**src/rtl/serial_pkg.sv**
```systemverilog
// Shared types and constants for the serial transmitter: FSM state encoding,
// line levels and default bit-period / frame-width settings.
package serial_pkg;

  localparam int DEFAULT_DIVISOR    = 868;
  localparam int DEFAULT_DATA_WIDTH = 8;

  localparam logic START_BIT = 1'b0;
  localparam logic STOP_BIT  = 1'b1;

  typedef enum logic [2:0] {
    S_IDLE   = 3'd0,
    S_START  = 3'd1,
    S_DATA   = 3'd2,
    S_PARITY = 3'd3,
    S_STOP   = 3'd4
  } state_t;

  // Counter width for a modulus n, never narrower than one bit.
  function automatic int cnt_width(input int n);
    return (n > 1) ? $clog2(n) : 1;
  endfunction

endpackage

```
**src/rtl/baud_gen.sv**
```systemverilog
// Bit-period timer: counts 0..DIVISOR-1 and flags the final cycle of each period.
// Held at zero while i_clr is high so a new frame always starts a full period.
module baud_gen
  import serial_pkg::*;
#(
  parameter int DIVISOR = DEFAULT_DIVISOR
) (
  input  logic i_clk,
  input  logic i_rst,
  input  logic i_clr,
  output logic o_tick
);

  localparam int            CW   = cnt_width(DIVISOR);
  localparam logic [CW-1:0] LAST = CW'(DIVISOR - 1);

  logic [CW-1:0] r_cnt;
  logic          w_last;

  assign w_last = (r_cnt == LAST);

  always_ff @(posedge i_clk) begin
    if (i_rst || i_clr || w_last) begin
      r_cnt <= '0;
    end else begin
      r_cnt <= r_cnt + 1'b1;
    end
  end

  assign o_tick = w_last;

endmodule

```
**src/rtl/serial_tx.sv**
```systemverilog
// UART-style transmitter: start bit, DATA_WIDTH data bits LSB first, stop bit.
// Define SERIAL_TX_PARITY_EN to insert an even parity bit before the stop bit.
module serial_tx
  import serial_pkg::*;
#(
  parameter int DIVISOR    = DEFAULT_DIVISOR,
  parameter int DATA_WIDTH = DEFAULT_DATA_WIDTH
) (
  input  logic                  clk_in,
  input  logic                  rst_in,
  input  logic [DATA_WIDTH-1:0] data_in,
  input  logic                  valid_in,
  output logic                  ready_out,
  output logic                  tx_out,
  output logic                  busy_out
);

  localparam int            IW       = cnt_width(DATA_WIDTH);
  localparam logic [IW-1:0] LAST_BIT = IW'(DATA_WIDTH - 1);

  state_t                r_state;
  state_t                w_state_nxt;
  logic [DATA_WIDTH-1:0] r_shift;
  logic [DATA_WIDTH-1:0] w_shift_nxt;
  logic [IW-1:0]         r_bit_idx;
  logic [IW-1:0]         w_bit_idx_nxt;
  logic                  r_tx;
  logic                  w_tx_nxt;
  logic                  w_idle;
  logic                  w_tick;
`ifdef SERIAL_TX_PARITY_EN
  logic                  r_parity;
  logic                  w_parity_nxt;
`endif

  assign w_idle = (r_state == S_IDLE);

  // Timer is parked while idle, so every frame begins with a full start bit.
  baud_gen #(
    .DIVISOR (DIVISOR)
  ) u_baud_gen (
    .i_clk  (clk_in),
    .i_rst  (rst_in),
    .i_clr  (w_idle),
    .o_tick (w_tick)
  );

  always_ff @(posedge clk_in) begin
    if (rst_in) begin
      r_state   <= S_IDLE;
      r_shift   <= '0;
      r_bit_idx <= '0;
      r_tx      <= STOP_BIT;
`ifdef SERIAL_TX_PARITY_EN
      r_parity  <= 1'b0;
`endif
    end else begin
      r_state   <= w_state_nxt;
      r_shift   <= w_shift_nxt;
      r_bit_idx <= w_bit_idx_nxt;
      r_tx      <= w_tx_nxt;
`ifdef SERIAL_TX_PARITY_EN
      r_parity  <= w_parity_nxt;
`endif
    end
  end

  always_comb begin
    w_state_nxt   = r_state;
    w_shift_nxt   = r_shift;
    w_bit_idx_nxt = r_bit_idx;
`ifdef SERIAL_TX_PARITY_EN
    w_parity_nxt  = r_parity;
`endif

    case (r_state)
      S_IDLE: begin
        if (valid_in) begin
          w_state_nxt   = S_START;
          w_shift_nxt   = data_in;
          w_bit_idx_nxt = '0;
`ifdef SERIAL_TX_PARITY_EN
          // Parity is captured up front because the shift register drains.
          w_parity_nxt  = ^data_in;
`endif
        end
      end
      S_START: begin
        if (w_tick) begin
          w_state_nxt = S_DATA;
        end
      end
      S_DATA: begin
        if (w_tick) begin
          w_shift_nxt = r_shift >> 1;
          if (r_bit_idx == LAST_BIT) begin
            w_bit_idx_nxt = '0;
`ifdef SERIAL_TX_PARITY_EN
            w_state_nxt   = S_PARITY;
`else
            w_state_nxt   = S_STOP;
`endif
          end else begin
            w_bit_idx_nxt = r_bit_idx + 1'b1;
          end
        end
      end
`ifdef SERIAL_TX_PARITY_EN
      S_PARITY: begin
        if (w_tick) begin
          w_state_nxt = S_STOP;
        end
      end
`endif
      S_STOP: begin
        if (w_tick) begin
          w_state_nxt = S_IDLE;
        end
      end
      default: begin
        w_state_nxt = S_IDLE;
      end
    endcase

    // The line level is decoded from the next state so tx_out is a pure flop.
    case (w_state_nxt)
      S_START:  w_tx_nxt = START_BIT;
      S_DATA:   w_tx_nxt = w_shift_nxt[0];
`ifdef SERIAL_TX_PARITY_EN
      S_PARITY: w_tx_nxt = w_parity_nxt;
`endif
      default:  w_tx_nxt = STOP_BIT;
    endcase
  end

  assign tx_out    = r_tx;
  assign ready_out = w_idle;
  assign busy_out  = ~w_idle;

endmodule

```
**config.mk**
```make
export PLATFORM = asap7
export DESIGN_NAME = serial_tx
export DESIGN_NICKNAME = d
export VERILOG_FILES = /design/src/rtl/serial_pkg.sv /design/src/rtl/baud_gen.sv /design/src/rtl/serial_tx.sv
export SDC_FILE = /design/constraint.sdc
export NUM_CORES = 1
export LEC_CHECK = 0
export BUFFER_PORTS_ARGS = -buffer_cell BUFx4_ASAP7_75t_R
export CAP_MARGIN = 20
export CORE_MARGIN = 0.5
export CORE_UTILIZATION = 35
export CORNER = WC
export CTS_CLUSTER_DIAMETER = 10
export CTS_CLUSTER_SIZE = 30
export DETAILED_ROUTE_END_ITERATION = 8
export PLACE_DENSITY = 0.54
export SETUP_SLACK_MARGIN = 2.0
export SLEW_MARGIN = 10
export SYNTH_ARGS = -nofsm -noshare
export SYNTH_HDL_FRONTEND = slang
export SYNTH_HIERARCHICAL = 1
export SYNTH_MINIMUM_KEEP_SIZE = 0
export SYNTH_SLANG_ARGS = --single-unit
```
**constraint.sdc**
```tcl
# times in ps, capacitances in fF
create_clock -name clk_in -period 460 [get_ports clk_in]
set_input_delay 92 -clock clk_in [delete_from_list [all_inputs] [get_ports clk_in]]
set_output_delay 92 -clock clk_in [all_outputs]
set_load 2 [all_outputs]
```
**asap7_excerpts/config.mk**
```make
# Excerpt of asap7/config.mk
# A value set with ?= is a default, which the design's own settings replace.
export DONT_USE_CELLS          = *x1p*_ASAP7* *xp*_ASAP7*
export DONT_USE_CELLS          += SDF* ICG*
export PLACE_DENSITY ?= 0.60
export MIN_ROUTING_LAYER       ?= M2
export MIN_CLK_ROUTING_LAYER   ?= M4
export MAX_ROUTING_LAYER       ?= M7
```
**asap7_excerpts/tech.lef**
```lef
# Excerpt of asap7/lef/asap7_tech_1x_201209.lef
LAYER M2
  TYPE ROUTING ;
  DIRECTION HORIZONTAL ;
  WIDTH 0.018 ;
  PITCH 0.045 0.036 ;
END M2
LAYER M3
  TYPE ROUTING ;
  DIRECTION VERTICAL ;
  PITCH 0.036 ;
  WIDTH 0.018 ;
END M3
LAYER M4
  TYPE ROUTING ;
  DIRECTION HORIZONTAL ;
  PITCH 0.048 ;
  WIDTH 0.024 ;
END M4
LAYER M5
  TYPE ROUTING ;
  DIRECTION VERTICAL ;
  PITCH 0.048 ;
  WIDTH 0.024 ;
END M5
LAYER M6
  TYPE ROUTING ;
  DIRECTION HORIZONTAL ;
  PITCH 0.064 ;
  WIDTH 0.032 ;
END M6
LAYER M7
  TYPE ROUTING ;
  DIRECTION VERTICAL ;
  PITCH 0.064 ;
  WIDTH 0.032 ;
  TYPE ROUTING ;
  DIRECTION VERTICAL ;
END M7
# Excerpt of asap7/lef/asap7sc7p5t_28_R_1x_220121a.lef
SITE asap7sc7p5t
  CLASS CORE ;
  SIZE 0.054 BY 0.270 ;
END asap7sc7p5t
```
**asap7_excerpts/setRC.tcl**
```tcl
# Excerpt of asap7/setRC.tcl
# kohm/um and fF/um, for estimates until the routed wires are extracted.
set_layer_rc -layer M2 -resistance 4.62311E-02 -capacitance 1.84542E-01
set_layer_rc -layer M3 -resistance 3.63251E-02 -capacitance 1.53955E-01
set_layer_rc -layer M4 -resistance 2.03083E-02 -capacitance 1.89434E-01
set_layer_rc -layer M5 -resistance 1.93005E-02 -capacitance 1.71593E-01
set_layer_rc -layer M6 -resistance 1.18619E-02 -capacitance 1.76146E-01
set_layer_rc -layer M7 -resistance 1.25311E-02 -capacitance 1.47030E-01
set_wire_rc -signal -resistance 3.23151E-02 -capacitance 1.73323E-01
set_wire_rc -clock -resistance 5.13971E-02 -capacitance 1.44549E-01
```
**asap7_excerpts/cells.lib**
```liberty
/* Excerpt of the cell library that the flow read, with its values unchanged. Cells: for some kinds
   of gate, the type with the most instances after synthesis (run 1). It also covers part of the
   worst setup path after layout (run 1). Some of that path's arcs have their delay table, with only
   the index points near the path's slews and loads. Where several tables fit an arc's edges, the
   slowest sets its delay; tables that set no delay on this path are left out. Units and nominal
   conditions, the same in each file, are given once. Other cells, attributes and tables are
   omitted. */
/* asap7/lib/NLDM/asap7sc7p5t_AO_RVT_SS_nldm_211120.lib.gz */
library (asap7sc7p5t_AO_RVT_SS_nldm_211120) {
  delay_model : table_lookup;
  capacitive_load_unit (1,ff);
  leakage_power_unit : "1pW";
  time_unit : "1ps";
  voltage_unit : "1V";
  nom_temperature : 100;
  nom_voltage : 0.63;
  operating_conditions (PVT_0P63V_100C) {
    process : 1;
    temperature : 100;
    voltage : 0.63;
  }
  lu_table_template (delay_template_7x7_x1) {
    variable_1 : input_net_transition;
    variable_2 : total_output_net_capacitance;
  }
  cell (AOI21x1_ASAP7_75t_R) {
    area : 0.11664;
    pin (Y) {
      direction : output;
      function : "(!A1 * !B) + (!A2 * !B)";
      timing () {
        related_pin : "A1";
        timing_sense : negative_unate;
        timing_type : combinational;
        cell_rise (delay_template_7x7_x1) {
          index_1 ("20, 40");
          index_2 ("0.36, 0.72");
          values ( \
            "15.4834, 18.0804", \
            "18.338, 21.5428" \
          );
        }
      }
    }
    pin (A1) {
      direction : input;
      capacitance : 1.02945;
      rise_capacitance : 1.02081;
      fall_capacitance : 1.02945;
    }
    pin (A2) {
      direction : input;
      capacitance : 0.885352;
      rise_capacitance : 0.885352;
      fall_capacitance : 0.883103;
    }
    pin (B) {
      direction : input;
      capacitance : 1.06635;
      rise_capacitance : 1.06635;
      fall_capacitance : 1.06424;
    }
  }
}
/* asap7/lib/NLDM/asap7sc7p5t_INVBUF_RVT_SS_nldm_220122.lib.gz */
library (asap7sc7p5t_INVBUF_RVT_SS_nldm_211120) {
  lu_table_template (delay_template_7x7_x1) {
    variable_1 : input_net_transition;
    variable_2 : total_output_net_capacitance;
  }
  cell (INVx1_ASAP7_75t_R) {
    area : 0.04374;
    leakage_power () {
      value : 707.158;
    }
    pin (Y) {
      direction : output;
      function : "!A";
    }
    pin (A) {
      direction : input;
      capacitance : 0.578766;
      rise_capacitance : 0.578766;
      fall_capacitance : 0.578112;
    }
  }
  cell (INVx2_ASAP7_75t_R) {
    area : 0.05832;
    pin (Y) {
      direction : output;
      function : "!A";
      timing () {
        related_pin : "A";
        timing_sense : negative_unate;
        timing_type : combinational;
        cell_fall (delay_template_7x7_x1) {
          index_1 ("40, 80");
          index_2 ("1.44, 2.88, 5.76");
          values ( \
            "17.0873, 22.8326, 31.5101", \
            "23.0666, 31.2309, 43.3065" \
          );
        }
      }
    }
    pin (A) {
      direction : input;
      capacitance : 1.10936;
      rise_capacitance : 1.10936;
      fall_capacitance : 1.10765;
    }
  }
}
/* asap7/lib/NLDM/asap7sc7p5t_OA_RVT_SS_nldm_211120.lib.gz */
library (asap7sc7p5t_OA_RVT_SS_nldm_211120) {
  lu_table_template (delay_template_7x7_x1) {
    variable_1 : input_net_transition;
    variable_2 : total_output_net_capacitance;
  }
  cell (OA211x2_ASAP7_75t_R) {
    area : 0.11664;
    pin (Y) {
      direction : output;
      function : "(A1 * B * C) + (A2 * B * C)";
      timing () {
        related_pin : "C";
        timing_sense : positive_unate;
        timing_type : combinational;
        when : "(A1 * A2 * B)";
        cell_fall (delay_template_7x7_x1) {
          index_1 ("10, 20, 40");
          index_2 ("1.44, 2.88, 5.76");
          values ( \
            "56.8892, 63.1709, 73.0247", \
            "60.2558, 66.5479, 76.3532", \
            "67.6786, 73.9354, 83.786" \
          );
        }
      }
    }
    pin (A1) {
      direction : input;
      capacitance : 0.452518;
      rise_capacitance : 0.450054;
      fall_capacitance : 0.452518;
    }
    pin (A2) {
      direction : input;
      capacitance : 0.481403;
      rise_capacitance : 0.481403;
      fall_capacitance : 0.480953;
    }
    pin (B) {
      direction : input;
      capacitance : 0.364942;
      rise_capacitance : 0.364942;
      fall_capacitance : 0.359935;
    }
    pin (C) {
      direction : input;
      capacitance : 0.375156;
      rise_capacitance : 0.375156;
      fall_capacitance : 0.368269;
    }
  }
  cell (OA21x2_ASAP7_75t_R) {
    area : 0.10206;
    leakage_power () {
      value : 2495.68;
    }
    pin (Y) {
      direction : output;
      function : "(A1 * B) + (A2 * B)";
    }
    pin (A1) {
      direction : input;
      capacitance : 0.513005;
      rise_capacitance : 0.508331;
      fall_capacitance : 0.513005;
    }
    pin (A2) {
      direction : input;
      capacitance : 0.542924;
      rise_capacitance : 0.542924;
      fall_capacitance : 0.542145;
    }
    pin (B) {
      direction : input;
      capacitance : 0.531608;
      rise_capacitance : 0.531608;
      fall_capacitance : 0.525547;
    }
  }
}
/* asap7/lib/NLDM/asap7sc7p5t_SEQ_RVT_SS_nldm_220123.lib */
library (asap7sc7p5t_SEQ_RVT_SS_nldm_220123) {
  lu_table_template (delay_template_7x7) {
    variable_1 : input_net_transition;
    variable_2 : total_output_net_capacitance;
  }
  cell (DFFHQNx1_ASAP7_75t_R) {
    area : 0.2916;
    leakage_power () {
      value : 3148.24;
    }
    pin (QN) {
      direction : output;
      function : "IQN";
      timing () {
        related_pin : "CLK";
        timing_sense : non_unate;
        timing_type : rising_edge;
        cell_fall (delay_template_7x7) {
          index_1 ("40, 80");
          index_2 ("0.72, 1.44");
          values ( \
            "81.2066, 89.5065", \
            "91.8459, 100.137" \
          );
        }
      }
    }
    pin (CLK) {
      direction : input;
      capacitance : 0.446638;
      rise_capacitance : 0.446567;
      fall_capacitance : 0.446638;
    }
    pin (D) {
      direction : input;
      capacitance : 0.524726;
      rise_capacitance : 0.524726;
      fall_capacitance : 0.518657;
    }
    ff (IQN,IQNN) {
      clocked_on : "CLK";
      next_state : "!D";
    }
  }
}
/* asap7/lib/NLDM/asap7sc7p5t_SIMPLE_RVT_SS_nldm_211120.lib.gz */
library (asap7sc7p5t_SIMPLE_RVT_SS_nldm_211120) {
  lu_table_template (delay_template_7x7_x1) {
    variable_1 : input_net_transition;
    variable_2 : total_output_net_capacitance;
  }
  cell (AND4x2_ASAP7_75t_R) {
    area : 0.11664;
    leakage_power () {
      value : 2312.82;
    }
    pin (Y) {
      direction : output;
      function : "(A * B * C * D)";
    }
    pin (A) {
      direction : input;
      capacitance : 0.551918;
      rise_capacitance : 0.551509;
      fall_capacitance : 0.551918;
    }
    pin (B) {
      direction : input;
      capacitance : 0.510145;
      rise_capacitance : 0.510145;
      fall_capacitance : 0.500609;
    }
    pin (C) {
      direction : input;
      capacitance : 0.506516;
      rise_capacitance : 0.506516;
      fall_capacitance : 0.496073;
    }
    pin (D) {
      direction : input;
      capacitance : 0.524189;
      rise_capacitance : 0.524189;
      fall_capacitance : 0.512559;
    }
  }
  cell (NOR2x1_ASAP7_75t_R) {
    area : 0.08748;
    leakage_power () {
      value : 1352.53;
    }
    pin (Y) {
      direction : output;
      function : "(!A * !B)";
    }
    pin (A) {
      direction : input;
      capacitance : 0.940205;
      rise_capacitance : 0.913092;
      fall_capacitance : 0.940205;
    }
    pin (B) {
      direction : input;
      capacitance : 0.955654;
      rise_capacitance : 0.955654;
      fall_capacitance : 0.953931;
    }
  }
  cell (NOR3x1_ASAP7_75t_R) {
    area : 0.16038;
    pin (Y) {
      direction : output;
      function : "(!A * !B * !C)";
      timing () {
        related_pin : "C";
        timing_sense : negative_unate;
        timing_type : combinational;
        cell_rise (delay_template_7x7_x1) {
          index_1 ("10, 20, 40, 80");
          index_2 ("0.72, 1.44, 2.88");
          values ( \
            "19.291, 23.9833, 33.2645", \
            "21.8803, 26.598, 35.8702", \
            "25.4765, 30.6285, 40.1419", \
            "29.5072, 35.5174, 46.3672" \
          );
        }
      }
    }
    pin (A) {
      direction : input;
      capacitance : 1.23665;
      rise_capacitance : 1.23665;
      fall_capacitance : 1.23195;
    }
    pin (B) {
      direction : input;
      capacitance : 1.19875;
      rise_capacitance : 1.16281;
      fall_capacitance : 1.19875;
    }
    pin (C) {
      direction : input;
      capacitance : 1.15363;
      rise_capacitance : 1.11065;
      fall_capacitance : 1.15363;
    }
  }
  cell (OR4x1_ASAP7_75t_R) {
    area : 0.10206;
    pin (Y) {
      direction : output;
      function : "(A) + (B) + (C) + (D)";
      timing () {
        related_pin : "C";
        timing_sense : positive_unate;
        timing_type : combinational;
        cell_fall (delay_template_7x7_x1) {
          index_1 ("20, 40, 80");
          index_2 ("0.72, 1.44");
          values ( \
            "58.7006, 65.0076", \
            "62.1578, 68.4598", \
            "68.5641, 74.97" \
          );
        }
      }
    }
    pin (A) {
      direction : input;
      capacitance : 0.553988;
      rise_capacitance : 0.553988;
      fall_capacitance : 0.55117;
    }
    pin (B) {
      direction : input;
      capacitance : 0.50988;
      rise_capacitance : 0.503481;
      fall_capacitance : 0.50988;
    }
    pin (C) {
      direction : input;
      capacitance : 0.505853;
      rise_capacitance : 0.497947;
      fall_capacitance : 0.505853;
    }
    pin (D) {
      direction : input;
      capacitance : 0.524946;
      rise_capacitance : 0.515291;
      fall_capacitance : 0.524946;
    }
  }
}
```
The excerpt's cells in the synthesized netlist (run 1)
Instances and area: DFFHQNx1 (number 25, area 7.290 um^2); INVx1 (number 15, area 0.656 um^2); NOR2x1 (number 13, area 1.137 um^2); OA21x2 (number 10, area 1.021 um^2); AND4x2 (number 8, area 0.933 um^2); OR4x1 (number 4, area 0.408 um^2); NOR3x1 (number 2, area 0.321 um^2); OA211x2 (number 2, area 0.233 um^2); AOI21x1 (number 1, area 0.117 um^2); types not in the excerpt (23) (number 57, area 6.371 um^2); total (number 137, area 18.487 um^2).

Cell delays on the worst setup path of the routed design (run 1)
Loads are pin plus wire capacitance. Wire resistance can move a delay away from a plain table lookup.

Path type: register -> register. Launch clock arrival: 71.4 ps.

Arcs: DFFHQNx1 (pins CLK to QN, edge in and out rise to fall, wire delay to the input 0.0 ps, slew at the input 60.8 ps, load 1.36 fF, cell delay 94.1 ps, output arrival 165.5 ps); OR4x1 (pins B to Y, edge in and out fall to fall, wire delay to the input 0.1 ps, slew at the input 38.8 ps, load 1.98 fF, cell delay 70.0 ps, output arrival 235.5 ps); NOR3x1 (pins C to Y, edge in and out fall to rise, wire delay to the input 0.3 ps, slew at the input 36.2 ps, load 0.98 fF, cell delay 26.6 ps, output arrival 262.5 ps); AND5x2 (pins A to Y, edge in and out rise to rise, wire delay to the input 0.1 ps, slew at the input 36.2 ps, load 3.90 fF, cell delay 62.4 ps, output arrival 324.9 ps); INVx2 (pins A to Y, edge in and out rise to fall, wire delay to the input 0.5 ps, slew at the input 43.6 ps, load 3.09 fF, cell delay 24.1 ps, output arrival 349.5 ps); OR4x1 (pins C to Y, edge in and out fall to fall, wire delay to the input 0.4 ps, slew at the input 26.0 ps, load 0.44 fF, cell delay 57.3 ps, output arrival 407.2 ps); OA211x2 (pins C to Y, edge in and out fall to fall, wire delay to the input 0.0 ps, slew at the input 19.3 ps, load 2.21 fF, cell delay 63.3 ps, output arrival 470.5 ps); AOI21x1 (pins A1 to Y, edge in and out fall to rise, wire delay to the input 0.1 ps, slew at the input 28.3 ps, load 0.61 fF, cell delay 18.6 ps, output arrival 489.3 ps).

Arrival: 489.3 ps. Required time: 514.1 ps. Slack: 24.7 ps.

==> flow_summary.html, run 1 <==
<table>
<tr><th>Metric</th><th>Value</th></tr>
<tr><th colspan="2">Run status</th></tr>
<tr><td>Outcome</td><td>finished clean</td></tr>
<tr><th colspan="2">Power and ir drop</th></tr>
<tr><td>Fraction of power spent switching nets</td><td>24.1%</td></tr>
<tr><td>Net load switching power</td><td>20.9 µW</td></tr>
<tr><td>Share of total power in combinational logic</td><td>13.7%</td></tr>
<tr><td>Power per standard cell area</td><td>4010 nW/µm²</td></tr>
<tr><td>Internal power consumption</td><td>65.3 µW</td></tr>
<tr><td>Leak</td><td>259 nW</td></tr>
<tr><td>Peak ir drop on the vdd network</td><td>867 µV</td></tr>
<tr><td>Clock group share of total power</td><td>24.8%</td></tr>
<tr><td>Seq pwr share</td><td>61.4%</td></tr>
<tr><th colspan="2">Worst setup path</th></tr>
<tr><td>Worst-case reg-to-reg path depth</td><td>7</td></tr>
<tr><td>End of the worst register-to-register path</td><td>tx_out$_SDFF_PP1_</td></tr>
<tr><td>Crit-path slowest cell</td><td>DFFHQNx1_ASAP7_75t_R</td></tr>
<tr><td>Crit path max-delay family</td><td>simple AND/OR/NAND/NOR gates</td></tr>
<tr><td>Crit path required time</td><td>514 ps</td></tr>
<tr><td>Type of element capturing the critical path</td><td>register</td></tr>
<tr><td>R2r startpoint</td><td>u_baud_gen/r_cnt[8]$_SDFF_PP0_</td></tr>
<tr><td>Buffers &amp; Inverters on Critical Path</td><td>1</td></tr>
<tr><td>Sequence of cells on the critical path</td><td>OR4x1, NOR3x1, AND5x2, INVx2, OR4x1, OA211x2, AOI21x1</td></tr>
<tr><td>Maximum fanout along the worst path</td><td>5</td></tr>
<tr><td>Largest incremental delay on the critical path</td><td>94 ps</td></tr>
<tr><td>Kind of critical path</td><td>register to register</td></tr>
<tr><td>Register-to-Register Setup Slack</td><td>25 ps</td></tr>
<tr><td>CP startpoint kind</td><td>register</td></tr>
<tr><td>Most frequent cell on the critical path</td><td>OR4x1_ASAP7_75t_R</td></tr>
<tr><td>Arr. time, crit path</td><td>489 ps</td></tr>
<tr><th colspan="2">Synthesis</th></tr>
<tr><td>Mapped cell area</td><td>18.5 µm²</td></tr>
<tr><td>Post-synthesis simple-gate area fraction</td><td>30.1%</td></tr>
<tr><td>Synthesized net count</td><td>148</td></tr>
<tr><td>Share of synthesized area occupied by flip-flops and latches</td><td>39.4%</td></tr>
<tr><td>Per-instance average area after synthesis</td><td>0.135 µm²</td></tr>
<tr><td>Synth warnings</td><td>33</td></tr>
<tr><td>Commonest register cell after synthesis</td><td>DFFHQNx1_ASAP7_75t_R</td></tr>
<tr><td>Main combinational cell family by area after synthesis</td><td>simple AND/OR/NAND/NOR gates</td></tr>
<tr><td>Share of synthesized registers carrying an async set or reset</td><td>0%</td></tr>
<tr><td>Cells after Synth</td><td>137</td></tr>
<tr><td>Xor and xnor fraction of the mapped netlist area</td><td>3.47%</td></tr>
<tr><td>Post-synthesis cell type count</td><td>32</td></tr>
<tr><td>Share of the synthesized area in compound gates (AO/OA/AOI/OAI)</td><td>17.4%</td></tr>
<tr><td>Post-synthesis share of cell area spent on full adders, half adders and majority gates</td><td>0%</td></tr>
<tr><td>Post-synthesis sequential element count</td><td>25</td></tr>
<tr><th colspan="2">STA</th></tr>
<tr><td>Setup repair after global routing missed its margin</td><td>no</td></tr>
<tr><td>Worst slew margin relative to its limit</td><td>58.1%</td></tr>
<tr><td>Sum of negative setup slack</td><td>0 ps</td></tr>
<tr><td>Crit share post-route</td><td>94.6%</td></tr>
<tr><td>Slew at the pin closest to its max-slew limit</td><td>134 ps</td></tr>
<tr><td>Minimum hold slack</td><td>36.1 ps</td></tr>
<tr><td>Minimum clock period after layout</td><td>435 ps</td></tr>
<tr><td>Fin. Hold Viols</td><td>0</td></tr>
<tr><td>Max-slew violation total from the final report</td><td>0</td></tr>
<tr><td>Final setup violating endpoints</td><td>0</td></tr>
<tr><td>Highest clock rate</td><td>2300 MHz</td></tr>
<tr><td>Post-Route Skew</td><td>8.64 ps</td></tr>
<tr><th colspan="2">Global routing</th></tr>
<tr><td>Aggregate global routing overflow</td><td>0</td></tr>
<tr><td>Maximum number of pins on one net before global-route repair</td><td>14</td></tr>
<tr><td>Via count of the first global-routing pass</td><td>1,242</td></tr>
<tr><td>Wire length of the first global-routing pass</td><td>536 µm</td></tr>
<tr><td>Total GRT Usage</td><td>6.22%</td></tr>
<tr><th colspan="2">Die</th></tr>
<tr><td>Die Width</td><td>8.27 µm</td></tr>
<tr><td>Total I/O pin count</td><td>14</td></tr>
<tr><td>Placement Rows</td><td>26</td></tr>
<tr><td>Initial core utilization</td><td>36.7%</td></tr>
<tr><td>Core Region</td><td>50.4 µm²</td></tr>
<tr><td>Area enclosed by the die boundary</td><td>68.3 µm²</td></tr>
<tr><td>Die boundary height</td><td>8.27 µm</td></tr>
<tr><th colspan="2">Finish</th></tr>
<tr><td>N_diodes</td><td>0</td></tr>
<tr><td>NumNets Final</td><td>168</td></tr>
<tr><td>Share of layout cells above drive strength 1</td><td>43.6%</td></tr>
<tr><td>Layout Cells excl Fill</td><td>208</td></tr>
<tr><td>Leading cell type in the layout, fill and taps excluded</td><td>DFFHQNx1_ASAP7_75t_R</td></tr>
<tr><td>Final Instance Area</td><td>21.6 µm²</td></tr>
<tr><td>Layout-stage area growth over the synthesis result</td><td>16.6%</td></tr>
<tr><td>Most used cells in the layout excluding fill and tap cells</td><td>DFFHQNx1_ASAP7_75t_R, BUFx2_ASAP7_75t_R, INVx1_ASAP7_75t_R</td></tr>
<tr><td>Total of fill cells in the finished design</td><td>265</td></tr>
<tr><th colspan="2">Place</th></tr>
<tr><td>DPL Wire Length</td><td>228 µm</td></tr>
<tr><td>Cell total after placement</td><td>204</td></tr>
<tr><td>Placed Area</td><td>21.3 µm²</td></tr>
<tr><td>Placer Congestion</td><td>0.548</td></tr>
<tr><td>Port Buf Inserts</td><td>13</td></tr>
<tr><th colspan="2">Clocking</th></tr>
<tr><td>Clock Pin Slew Worst Setup and Hold Paths</td><td>66 ps</td></tr>
<tr><td>CTS sink count</td><td>25</td></tr>
<tr><td>Setup Buffers After CTS</td><td>0</td></tr>
<tr><td>Maximum clock path buffer count</td><td>2</td></tr>
<tr><td>Root buf cell</td><td>BUFx2_ASAP7_75t_R</td></tr>
<tr><td>CTS HTree Levels</td><td>1</td></tr>
<tr><td>Hold buffer count at CTS</td><td>0</td></tr>
<tr><td>Clock latency on the worst-skew pair</td><td>74 ps</td></tr>
<tr><td>Post-CTS resize count</td><td>0</td></tr>
<tr><td>Cts bufs inserted</td><td>3</td></tr>
<tr><td>CTS tree</td><td>done</td></tr>
<tr><th colspan="2">Hold path</th></tr>
<tr><td>Worst hold path type</td><td>primary input to register</td></tr>
<tr><td>Hold path startpoint</td><td>rst_in</td></tr>
<tr><td>Worst Hold Depth</td><td>2</td></tr>
<tr><td>Hold Path Sink</td><td>r_shift[7]$_SDFFE_PP0P_</td></tr>
<tr><th colspan="2">Routing</th></tr>
<tr><td>Count of nets left with antenna violations after detail routing</td><td>0</td></tr>
<tr><td>WL final</td><td>304 µm</td></tr>
<tr><td>Via Count</td><td>1,254</td></tr>
<tr><td>Iter 0 DRT Violations</td><td>37</td></tr>
<tr><td>Wire length per cell after detailed routing</td><td>1.46 µm</td></tr>
<tr><td>DRC violation count after routing</td><td>0</td></tr>
<tr><td>Routed vias/inst</td><td>6.03</td></tr>
<tr><td>First-pass detailed-route iteration total</td><td>2</td></tr>
<tr><th colspan="2">Run</th></tr>
<tr><td>MaxCap Viol Count</td><td>0</td></tr>
</table>
## cell type report
| class | instances | area [µm²] | area share, % |
|---|---|---|---|
| multi-input cells | 87 | 9.59 | 44.5 |
| inverters | 15 | 0.671 | 3.11 |
| clock buffers | 4 | 0.292 | 1.35 |
| well taps | 52 | 1.52 | 7.03 |
| flip-flops and latches | 25 | 7.29 | 33.8 |
| repair buffers | 25 | 2.20 | 10.2 |
## cell families (layout without fill, tap and decap cells)
family	Yosys count	count (layout)
and+or+nand+nor	55	55
AOI/OAI and AO/OA	28	28
buffers and inverters	25	44
DFF	25	25
xor gates and xnor gates	4	4
## per-layer routing
layer	track usage (%)	vias to the layer above	routed length, µm
M7	0	-	0
M4	1.85	6	22
M1	-	522	-
M3	11.6	52	137
M2	15.1	674	139
M6	0	0	0
M5	1.68	0	5
## worst reg2reg max path: stages (launching register included)
cell                  delay [ps]
DFFHQNx1_ASAP7_75t_R          94
OR4x1_ASAP7_75t_R             70
NOR3x1_ASAP7_75t_R            27
AND5x2_ASAP7_75t_R            62
INVx2_ASAP7_75t_R             25
OR4x1_ASAP7_75t_R             58
OA211x2_ASAP7_75t_R           63
AOI21x1_ASAP7_75t_R           19
## synth_stat cells (4+ instances only)
cell type / number / area [µm²]
AND3x1_ASAP7_75t_R: 4 / 0.350
AND3x2_ASAP7_75t_R: 4 / 0.408
AND4x2_ASAP7_75t_R: 8 / 0.933
AO32x1_ASAP7_75t_R: 7 / 0.816
BUFx2_ASAP7_75t_R: 5 / 0.365
DFFHQNx1_ASAP7_75t_R: 25 / 7.29
INVx1_ASAP7_75t_R: 15 / 0.656
NOR2x1_ASAP7_75t_R: 13 / 1.14
OA21x2_ASAP7_75t_R: 10 / 1.02
OAI21x1_ASAP7_75t_R: 6 / 0.700
OR4x1_ASAP7_75t_R: 4 / 0.408
## power groups by stage
stage          logic (mW)  registers (mW)  clock network, mW
2_1_floorplan     0.00918          0.0552                  0
4_1_cts            0.0119          0.0531             0.0220
5_1_grt            0.0124          0.0533             0.0233
3_5_place_dp       0.0119          0.0552                  0
6_report           0.0119          0.0531             0.0215
3_3_place_gp       0.0118          0.0552                  0
## state kept, by name, indices dropped and copies added, names as in the netlist
register / cells
r_state: 3
r_shift: 8
u_baud_gen/r_cnt: 10
r_bit_idx: 3
tx_out: 1
## stage by stage
step | setup slack, ps | power, mW | util [%]
after floorplan | 8.67 | 0.0644 | -
after global placement | 34.7 | 0.0671 | 42.2
after detailed placement | 31.8 | 0.0671 | 42.2
after CTS | 22.4 | 0.0870 | 42.8
after global routing | 9.98 | 0.0890 | 42.8
final | 24.7 | 0.0865 | 42.8
## worst max path at each step
| stage | startpoint | to | cells past startpoint |
|---|---|---|---|
| floorplan | u_baud_gen/r_cnt[5]$_SDFF_PP0_ | tx_out$_SDFF_PP1_ | 8 |
| global placement | u_baud_gen/r_cnt[6]$_SDFF_PP0_ | tx_out$_SDFF_PP1_ | 7 |
| detailed placement | u_baud_gen/r_cnt[6]$_SDFF_PP0_ | tx_out$_SDFF_PP1_ | 7 |
| CTS | u_baud_gen/r_cnt[6]$_SDFF_PP0_ | tx_out$_SDFF_PP1_ | 7 |
| global route | u_baud_gen/r_cnt[6]$_SDFF_PP0_ | tx_out$_SDFF_PP1_ | 7 |
| finish | u_baud_gen/r_cnt[8]$_SDFF_PP0_ | tx_out$_SDFF_PP1_ | 7 |
Note: power is estimated with default switching activity, not from simulation.
==> run 2, diff against run 1 <==
CORE_UTILIZATION = 50   (was 35)
PLACE_DENSITY = 0.72   (was 0.54)
RECOVER_POWER = 50   (was default)
==> run 2 against run 1 <==
Cell count shrank 4.8%. Non-clock buffer count shrank 2. Setup slack lost 8.3 ps. Cell area shrank 1.8%. Critical path type unchanged.
==> flow_summary.html, run 2 (synthesis gave the netlist of run 1 again) <==
<table>
<tr><th>Metric</th><th>Value</th></tr>
<tr><th colspan="2">STA</th></tr>
<tr><td>Minimum clock period after layout</td><td>444 ps</td></tr>
<tr><td>Highest clock rate</td><td>2250 MHz</td></tr>
<tr><td>Fin. Hold Viols</td><td>0</td></tr>
<tr><td>Slew at the pin closest to its max-slew limit</td><td>132 ps</td></tr>
<tr><td>Worst slew margin relative to its limit</td><td>58.7%</td></tr>
<tr><td>Final setup violating endpoints</td><td>0</td></tr>
<tr><td>Least setup slack across all paths after layout</td><td>16.5 ps</td></tr>
<tr><td>Crit share post-route</td><td>96.4%</td></tr>
<tr><td>Setup repair after global routing missed its margin</td><td>no</td></tr>
<tr><td>Sum of negative setup slack</td><td>0 ps</td></tr>
<tr><td>Max-slew violation total from the final report</td><td>0</td></tr>
<tr><td>Post-Route Skew</td><td>7.11 ps</td></tr>
<tr><th colspan="2">Place</th></tr>
<tr><td>Placer Congestion</td><td>0.476</td></tr>
<tr><td>Port Buf Inserts</td><td>13</td></tr>
<tr><td>Placed Area</td><td>20.9 µm²</td></tr>
<tr><td>Cell total after placement</td><td>194</td></tr>
<tr><td>Setup slack at placement</td><td>24.0 ps</td></tr>
<tr><td>DPL Wire Length</td><td>213 µm</td></tr>
<tr><th colspan="2">Die</th></tr>
<tr><td>Placement Rows</td><td>22</td></tr>
<tr><td>Initial core utilization</td><td>51.9%</td></tr>
<tr><td>Total I/O pin count</td><td>14</td></tr>
<tr><td>Die Width</td><td>7.08 µm</td></tr>
<tr><td>Core Region</td><td>35.6 µm²</td></tr>
<tr><td>Die boundary height</td><td>7.08 µm</td></tr>
<tr><td>Area enclosed by the die boundary</td><td>50.1 µm²</td></tr>
<tr><th colspan="2">Global routing</th></tr>
<tr><td>Maximum number of pins on one net before global-route repair</td><td>14</td></tr>
<tr><td>Wire length of the first global-routing pass</td><td>475 µm</td></tr>
<tr><td>Aggregate global routing overflow</td><td>0</td></tr>
<tr><td>Via count of the first global-routing pass</td><td>1,157</td></tr>
<tr><td>Total GRT Usage</td><td>7.34%</td></tr>
<tr><th colspan="2">Power and ir drop</th></tr>
<tr><td>Net load switching power</td><td>20.2 µW</td></tr>
<tr><td>Leak</td><td>257 nW</td></tr>
<tr><td>Share of total power in combinational logic</td><td>13.3%</td></tr>
<tr><td>Fraction of power spent switching nets</td><td>23.5%</td></tr>
<tr><td>Peak ir drop on the vdd network</td><td>1410 µV</td></tr>
<tr><td>Overall Power</td><td>85.6 µW</td></tr>
<tr><td>Power per standard cell area</td><td>4040 nW/µm²</td></tr>
<tr><td>Internal power consumption</td><td>65.2 µW</td></tr>
<tr><td>Seq pwr share</td><td>62.3%</td></tr>
<tr><td>Clock group share of total power</td><td>24.4%</td></tr>
<tr><th colspan="2">Finish</th></tr>
<tr><td>N_diodes</td><td>0</td></tr>
<tr><td>Final Instance Area</td><td>21.2 µm²</td></tr>
<tr><td>Share of layout cells above drive strength 1</td><td>42.9%</td></tr>
<tr><td>Layout-stage area growth over the synthesis result</td><td>14.6%</td></tr>
<tr><td>NumNets Final</td><td>166</td></tr>
<tr><td>Leading cell type in the layout, fill and taps excluded</td><td>DFFHQNx1_ASAP7_75t_R</td></tr>
<tr><td>Regs by FF count</td><td>u_baud_gen/r_cnt (10), r_shift (8)</td></tr>
<tr><td>Layout Cells excl Fill</td><td>198</td></tr>
<tr><td>Most used cells in the layout excluding fill and tap cells</td><td>DFFHQNx1_ASAP7_75t_R, INVx1_ASAP7_75t_R, BUFx2_ASAP7_75t_R</td></tr>
<tr><td>Biggest register</td><td>u_baud_gen/r_cnt</td></tr>
<tr><td>Max reg flops</td><td>10</td></tr>
<tr><th colspan="2">Routing</th></tr>
<tr><td>First-pass detailed-route iteration total</td><td>2</td></tr>
<tr><td>WL final</td><td>282 µm</td></tr>
<tr><td>Routed vias/inst</td><td>6.22</td></tr>
<tr><td>Iter 0 DRT Violations</td><td>35</td></tr>
<tr><td>Count of nets left with antenna violations after detail routing</td><td>0</td></tr>
<tr><td>Via Count</td><td>1,232</td></tr>
<tr><td>DRC violation count after routing</td><td>0</td></tr>
<tr><td>Wire length per cell after detailed routing</td><td>1.42 µm</td></tr>
<tr><th colspan="2">Clocking</th></tr>
<tr><td>Setup Buffers After CTS</td><td>0</td></tr>
<tr><td>Cts bufs inserted</td><td>3</td></tr>
<tr><td>Clock latency on the worst-skew pair</td><td>72 ps</td></tr>
<tr><td>Root buf cell</td><td>BUFx2_ASAP7_75t_R</td></tr>
<tr><td>CTS sink count</td><td>25</td></tr>
<tr><td>Clock Pin Slew Worst Setup and Hold Paths</td><td>62 ps</td></tr>
<tr><td>Post-CTS resize count</td><td>0</td></tr>
<tr><td>CTS tree</td><td>done</td></tr>
<tr><td>CTS HTree Levels</td><td>1</td></tr>
<tr><td>Hold buffer count at CTS</td><td>0</td></tr>
<tr><td>Maximum clock path buffer count</td><td>2</td></tr>
<tr><th colspan="2">Worst setup path</th></tr>
<tr><td>Maximum fanout along the worst path</td><td>7</td></tr>
<tr><td>Worst-case reg-to-reg path depth</td><td>7</td></tr>
<tr><td>Crit-path slowest cell</td><td>DFFHQNx1_ASAP7_75t_R</td></tr>
<tr><td>Most frequent cell on the critical path</td><td>OR4x1_ASAP7_75t_R</td></tr>
<tr><td>Arr. time, crit path</td><td>495 ps</td></tr>
<tr><td>Kind of critical path</td><td>register to register</td></tr>
<tr><td>Sequence of cells on the critical path</td><td>OR4x1, NOR3x1, AND5x2, INVx2, OR4x1, OA211x2, AOI21x1</td></tr>
<tr><td>Crit path required time</td><td>511 ps</td></tr>
<tr><td>Type of element capturing the critical path</td><td>register</td></tr>
<tr><td>Largest incremental delay on the critical path</td><td>92 ps</td></tr>
<tr><td>CP startpoint kind</td><td>register</td></tr>
<tr><th colspan="2">Hold path</th></tr>
<tr><td>Worst Hold Depth</td><td>2</td></tr>
<tr><td>Worst hold path type</td><td>primary input to register</td></tr>
<tr><th colspan="2">Run status</th></tr>
<tr><td>Outcome</td><td>finished clean</td></tr>
<tr><th colspan="2">Run</th></tr>
<tr><td>MaxCap Viol Count</td><td>0</td></tr>
</table>
run 2: power groups by stage:
stage          registers, mW  logic (mW)  clock network (mW)
2_1_floorplan         0.0552     0.00918                   0
3_3_place_gp          0.0554      0.0113                   0
3_5_place_dp          0.0554      0.0114                   0
4_1_cts               0.0533      0.0114              0.0214
5_1_grt               0.0535      0.0119              0.0224
6_report              0.0533      0.0114              0.0209
run 2: path summary, 6_finish.rpt:
check / start / end / slack [ps]
max: u_baud_gen/r_cnt[6]$_SDFF_PP0_ / tx_out$_SDFF_PP1_ / 16
min: rst_in / r_shift[0]$_SDFF_PP0_ / 40
max reg2reg: u_baud_gen/r_cnt[6]$_SDFF_PP0_ / tx_out$_SDFF_PP1_ / 16
min reg2reg: r_shift[7]$_SDFFE_PP0P_ / r_shift[7]$_SDFFE_PP0P_ / 107
run 2: critical path, delay by kind of cell (launching register included):
kind,cells,cell delay (ps)
DFF,1,92
and+or+nand+nor,4,223
AOI/OAI and AO/OA,2,83
buffers and inverters,1,26
run 2: area by class of cell:
cell class                      instances  area [µm²]
Timing Repair Buffer                   23        2.06
Multi-Input combinational cell         87        9.59
Fill cell                             205        14.4
Sequential cell                        25        7.29
Clock buffer                            4       0.292
Tap cell                               44        1.28
Inverter                               15       0.671
run 2: metrics by stage:
stage	utilization, %	hold WS, ps
floorplan	-	86.8
global placement	58.7	103
detailed placement	58.7	108
CTS	59.5	39.5
global route	59.5	37.3
finish	59.5	40.2
run 2: routing by layer:
| layer | track usage (%) | vias to the layer above | wire length, µm |
|---|---|---|---|
| M7 | 0 | - | 0 |
| M6 | 0 | 0 | 0 |
| M2 | 17.4 | 661 | 123 |
| M5 | 1.70 | 0 | 3 |
| M3 | 14.6 | 47 | 139 |
| M1 | - | 518 | - |
| M4 | 2.02 | 6 | 15 |
==> run 3, diff against run 2 <==
CORE_ASPECT_RATIO = 1.4   (was default)
==> run 3 against run 2 <==
Fmax grew 0.90%. Global-route usage grew 0.57 points. Largest cell class unchanged. Critical endpoint unchanged. Flip-flop and latch count is the same. Critical path depth is the same. Via count grew 0.97%. Total power grew 0.83%. Largest power group unchanged. Cell area grew 0.76%. Non-clock buffer count shrank 1.
==> flow_summary.html, run 3 (synthesis gave the netlist of run 1 again) <==
<table>
<tr><th>Metric</th><th>Value</th></tr>
<tr><th colspan="2">Routing</th></tr>
<tr><td>Length of routed wiring on M2</td><td>108 µm</td></tr>
<tr><td>DRC violation count after routing</td><td>0</td></tr>
<tr><td>Via Count</td><td>1,244</td></tr>
<tr><td>WL final</td><td>296 µm</td></tr>
<tr><td>Wire length on M3</td><td>168 µm</td></tr>
<tr><td>First-pass detailed-route iteration total</td><td>2</td></tr>
<tr><td>Iter 0 DRT Violations</td><td>47</td></tr>
<tr><td>Routed length on M4</td><td>10 µm</td></tr>
<tr><td>Count of nets left with antenna violations after detail routing</td><td>0</td></tr>
<tr><td>Routed vias/inst</td><td>6.07</td></tr>
<tr><td>Wire length per cell after detailed routing</td><td>1.44 µm</td></tr>
<tr><td>Highest routing layer actually used</td><td>M5</td></tr>
<tr><th colspan="2">Power and ir drop</th></tr>
<tr><td>Leak</td><td>255 nW</td></tr>
<tr><td>Power per standard cell area</td><td>4040 nW/µm²</td></tr>
<tr><td>Peak ir drop on the vdd network</td><td>1480 µV</td></tr>
<tr><th colspan="2">Clocking</th></tr>
<tr><td>Clock Pin Slew Worst Setup and Hold Paths</td><td>64 ps</td></tr>
<tr><td>Clock latency on the worst-skew pair</td><td>73 ps</td></tr>
<tr><td>Maximum clock path buffer count</td><td>2</td></tr>
<tr><td>Cts bufs inserted</td><td>3</td></tr>
<tr><td>CTS sink count</td><td>25</td></tr>
<tr><td>CTS HTree Levels</td><td>1</td></tr>
<tr><td>CTS tree</td><td>done</td></tr>
<tr><td>Root buf cell</td><td>BUFx2_ASAP7_75t_R</td></tr>
<tr><td>Hold buffer count at CTS</td><td>0</td></tr>
<tr><td>Post-CTS resize count</td><td>0</td></tr>
<tr><td>Setup Buffers After CTS</td><td>0</td></tr>
<tr><th colspan="2">Worst setup path</th></tr>
<tr><td>CP startpoint kind</td><td>register</td></tr>
<tr><td>Maximum fanout along the worst path</td><td>5</td></tr>
<tr><td>Arr. time, crit path</td><td>493 ps</td></tr>
<tr><td>Type of element capturing the critical path</td><td>register</td></tr>
<tr><td>Crit path required time</td><td>513 ps</td></tr>
<tr><td>Worst-case reg-to-reg path depth</td><td>7</td></tr>
<tr><td>Kind of critical path</td><td>register to register</td></tr>
<tr><th colspan="2">Finish</th></tr>
<tr><td>Total of fill cells in the finished design</td><td>202</td></tr>
<tr><td>N_diodes</td><td>0</td></tr>
<tr><td>Layout-stage area growth over the synthesis result</td><td>15.5%</td></tr>
<tr><td>Share of layout cells above drive strength 1</td><td>42.5%</td></tr>
<tr><td>Most used cells in the layout excluding fill and tap cells</td><td>DFFHQNx1_ASAP7_75t_R, INVx1_ASAP7_75t_R, NOR2x1_ASAP7_75t_R, BUFx2_ASAP7_75t_R, BUFx4_ASAP7_75t_R</td></tr>
<tr><td>Max reg flops</td><td>10</td></tr>
<tr><td>Leading cell type in the layout, fill and taps excluded</td><td>DFFHQNx1_ASAP7_75t_R</td></tr>
<tr><td>Final design utilization</td><td>59.9%</td></tr>
<tr><td>Regs by FF count</td><td>u_baud_gen/r_cnt (10), r_shift (8)</td></tr>
<tr><td>Biggest register</td><td>u_baud_gen/r_cnt</td></tr>
<tr><td>NumNets Final</td><td>165</td></tr>
<tr><th colspan="2">STA</th></tr>
<tr><td>Sum of negative setup slack</td><td>0 ps</td></tr>
<tr><td>Worst slew margin relative to its limit</td><td>59.1%</td></tr>
<tr><td>Max-slew violation total from the final report</td><td>0</td></tr>
<tr><td>Minimum clock period after layout</td><td>440 ps</td></tr>
<tr><td>Fin. Hold Viols</td><td>0</td></tr>
<tr><td>Minimum hold slack</td><td>39.2 ps</td></tr>
<tr><td>Crit share post-route</td><td>95.6%</td></tr>
<tr><td>Highest clock rate</td><td>2270 MHz</td></tr>
<tr><td>Slew at the pin closest to its max-slew limit</td><td>131 ps</td></tr>
<tr><td>Post-Route Skew</td><td>7.24 ps</td></tr>
<tr><td>Final setup violating endpoints</td><td>0</td></tr>
<tr><td>Setup repair after global routing missed its margin</td><td>no</td></tr>
<tr><th colspan="2">Die</th></tr>
<tr><td>Initial core utilization</td><td>51.9%</td></tr>
<tr><td>Total I/O pin count</td><td>14</td></tr>
<tr><td>Die boundary height</td><td>8.20 µm</td></tr>
<tr><td>Core Region</td><td>35.6 µm²</td></tr>
<tr><td>Area enclosed by the die boundary</td><td>50.3 µm²</td></tr>
<tr><td>Die Width</td><td>6.14 µm</td></tr>
<tr><td>Placement Rows</td><td>26</td></tr>
<tr><th colspan="2">Hold path</th></tr>
<tr><td>Worst Hold Depth</td><td>2</td></tr>
<tr><td>Worst hold path type</td><td>primary input to register</td></tr>
<tr><th colspan="2">Place</th></tr>
<tr><td>Placer Congestion</td><td>0.503</td></tr>
<tr><td>Port Buf Inserts</td><td>13</td></tr>
<tr><td>DPL Wire Length</td><td>235 µm</td></tr>
<tr><th colspan="2">Run status</th></tr>
<tr><td>Outcome</td><td>finished clean</td></tr>
<tr><th colspan="2">Global routing</th></tr>
<tr><td>Maximum number of pins on one net before global-route repair</td><td>14</td></tr>
<tr><td>Total GRT Usage</td><td>7.91%</td></tr>
<tr><td>Aggregate global routing overflow</td><td>0</td></tr>
<tr><td>Wire length of the first global-routing pass</td><td>505 µm</td></tr>
<tr><td>Via count of the first global-routing pass</td><td>1,278</td></tr>
<tr><th colspan="2">Run</th></tr>
<tr><td>MaxCap Viol Count</td><td>0</td></tr>
</table>
## run 3: critical path: stages (launching register included)
cell                  delay [ps]
DFFHQNx1_ASAP7_75t_R          94
OR4x1_ASAP7_75t_R             71
NOR3x1_ASAP7_75t_R            26
AND5x2_ASAP7_75t_R            63
INVx2_ASAP7_75t_R             24
OR4x1_ASAP7_75t_R             58
OA211x2_ASAP7_75t_R           64
AOI21x1_ASAP7_75t_R           19
## run 3: power breakdown
group	leakage [nW]	internal [mW]	switching, mW	total (mW)
logic	186	0.00614	0.00515	0.0115
registers	65.6	0.0521	0.00111	0.0533
clock network	3.77	0.00692	0.0146	0.0215
total	255	0.0652	0.0209	0.0863
## run 3: layout make-up
type	count	area (µm²)	area share, %
repair buffers	22	1.98	9.29
flip-flops and latches	25	7.29	34.2
inverters	15	0.671	3.14
well taps	52	1.52	7.10
multi-input cells	87	9.59	44.9
clock buffers	4	0.292	1.37
## run 3: path summary, 6_finish.rpt
check,from,endpoint,slack [ps]
hold / removal,rst_in,r_shift[0]$_SDFF_PP0_,39
hold reg to reg,r_shift[7]$_SDFFE_PP0P_,r_shift[7]$_SDFFE_PP0P_,101
setup / recovery,u_baud_gen/r_cnt[9]$_SDFF_PP0_,tx_out$_SDFF_PP1_,20
setup reg to reg,u_baud_gen/r_cnt[9]$_SDFF_PP0_,tx_out$_SDFF_PP1_,20
## run 3: routing by layer
metal	vias up	GRT usage [%]
M1	516	-
M2	670	15.4
M3	45	18.1
M4	13	1.06
M5	0	3.04
M6	0	0
M7	-	0
## run 3: stage by stage
| stage | area, µm² | power (mW) | worst slack (ps) | std cells |
|---|---|---|---|---|
| after floorplan | 18.7 | 0.0644 | 8.67 | 137 |
| after global placement | 21.1 | 0.0668 | 38.6 | 201 |
| after detailed placement | 21.1 | 0.0668 | 31.4 | 201 |
| after CTS | 21.3 | 0.0868 | 21.7 | 205 |
| after global routing | 21.3 | 0.0887 | 10.6 | 205 |
| final | 21.3 | 0.0863 | 20.4 | 205 |
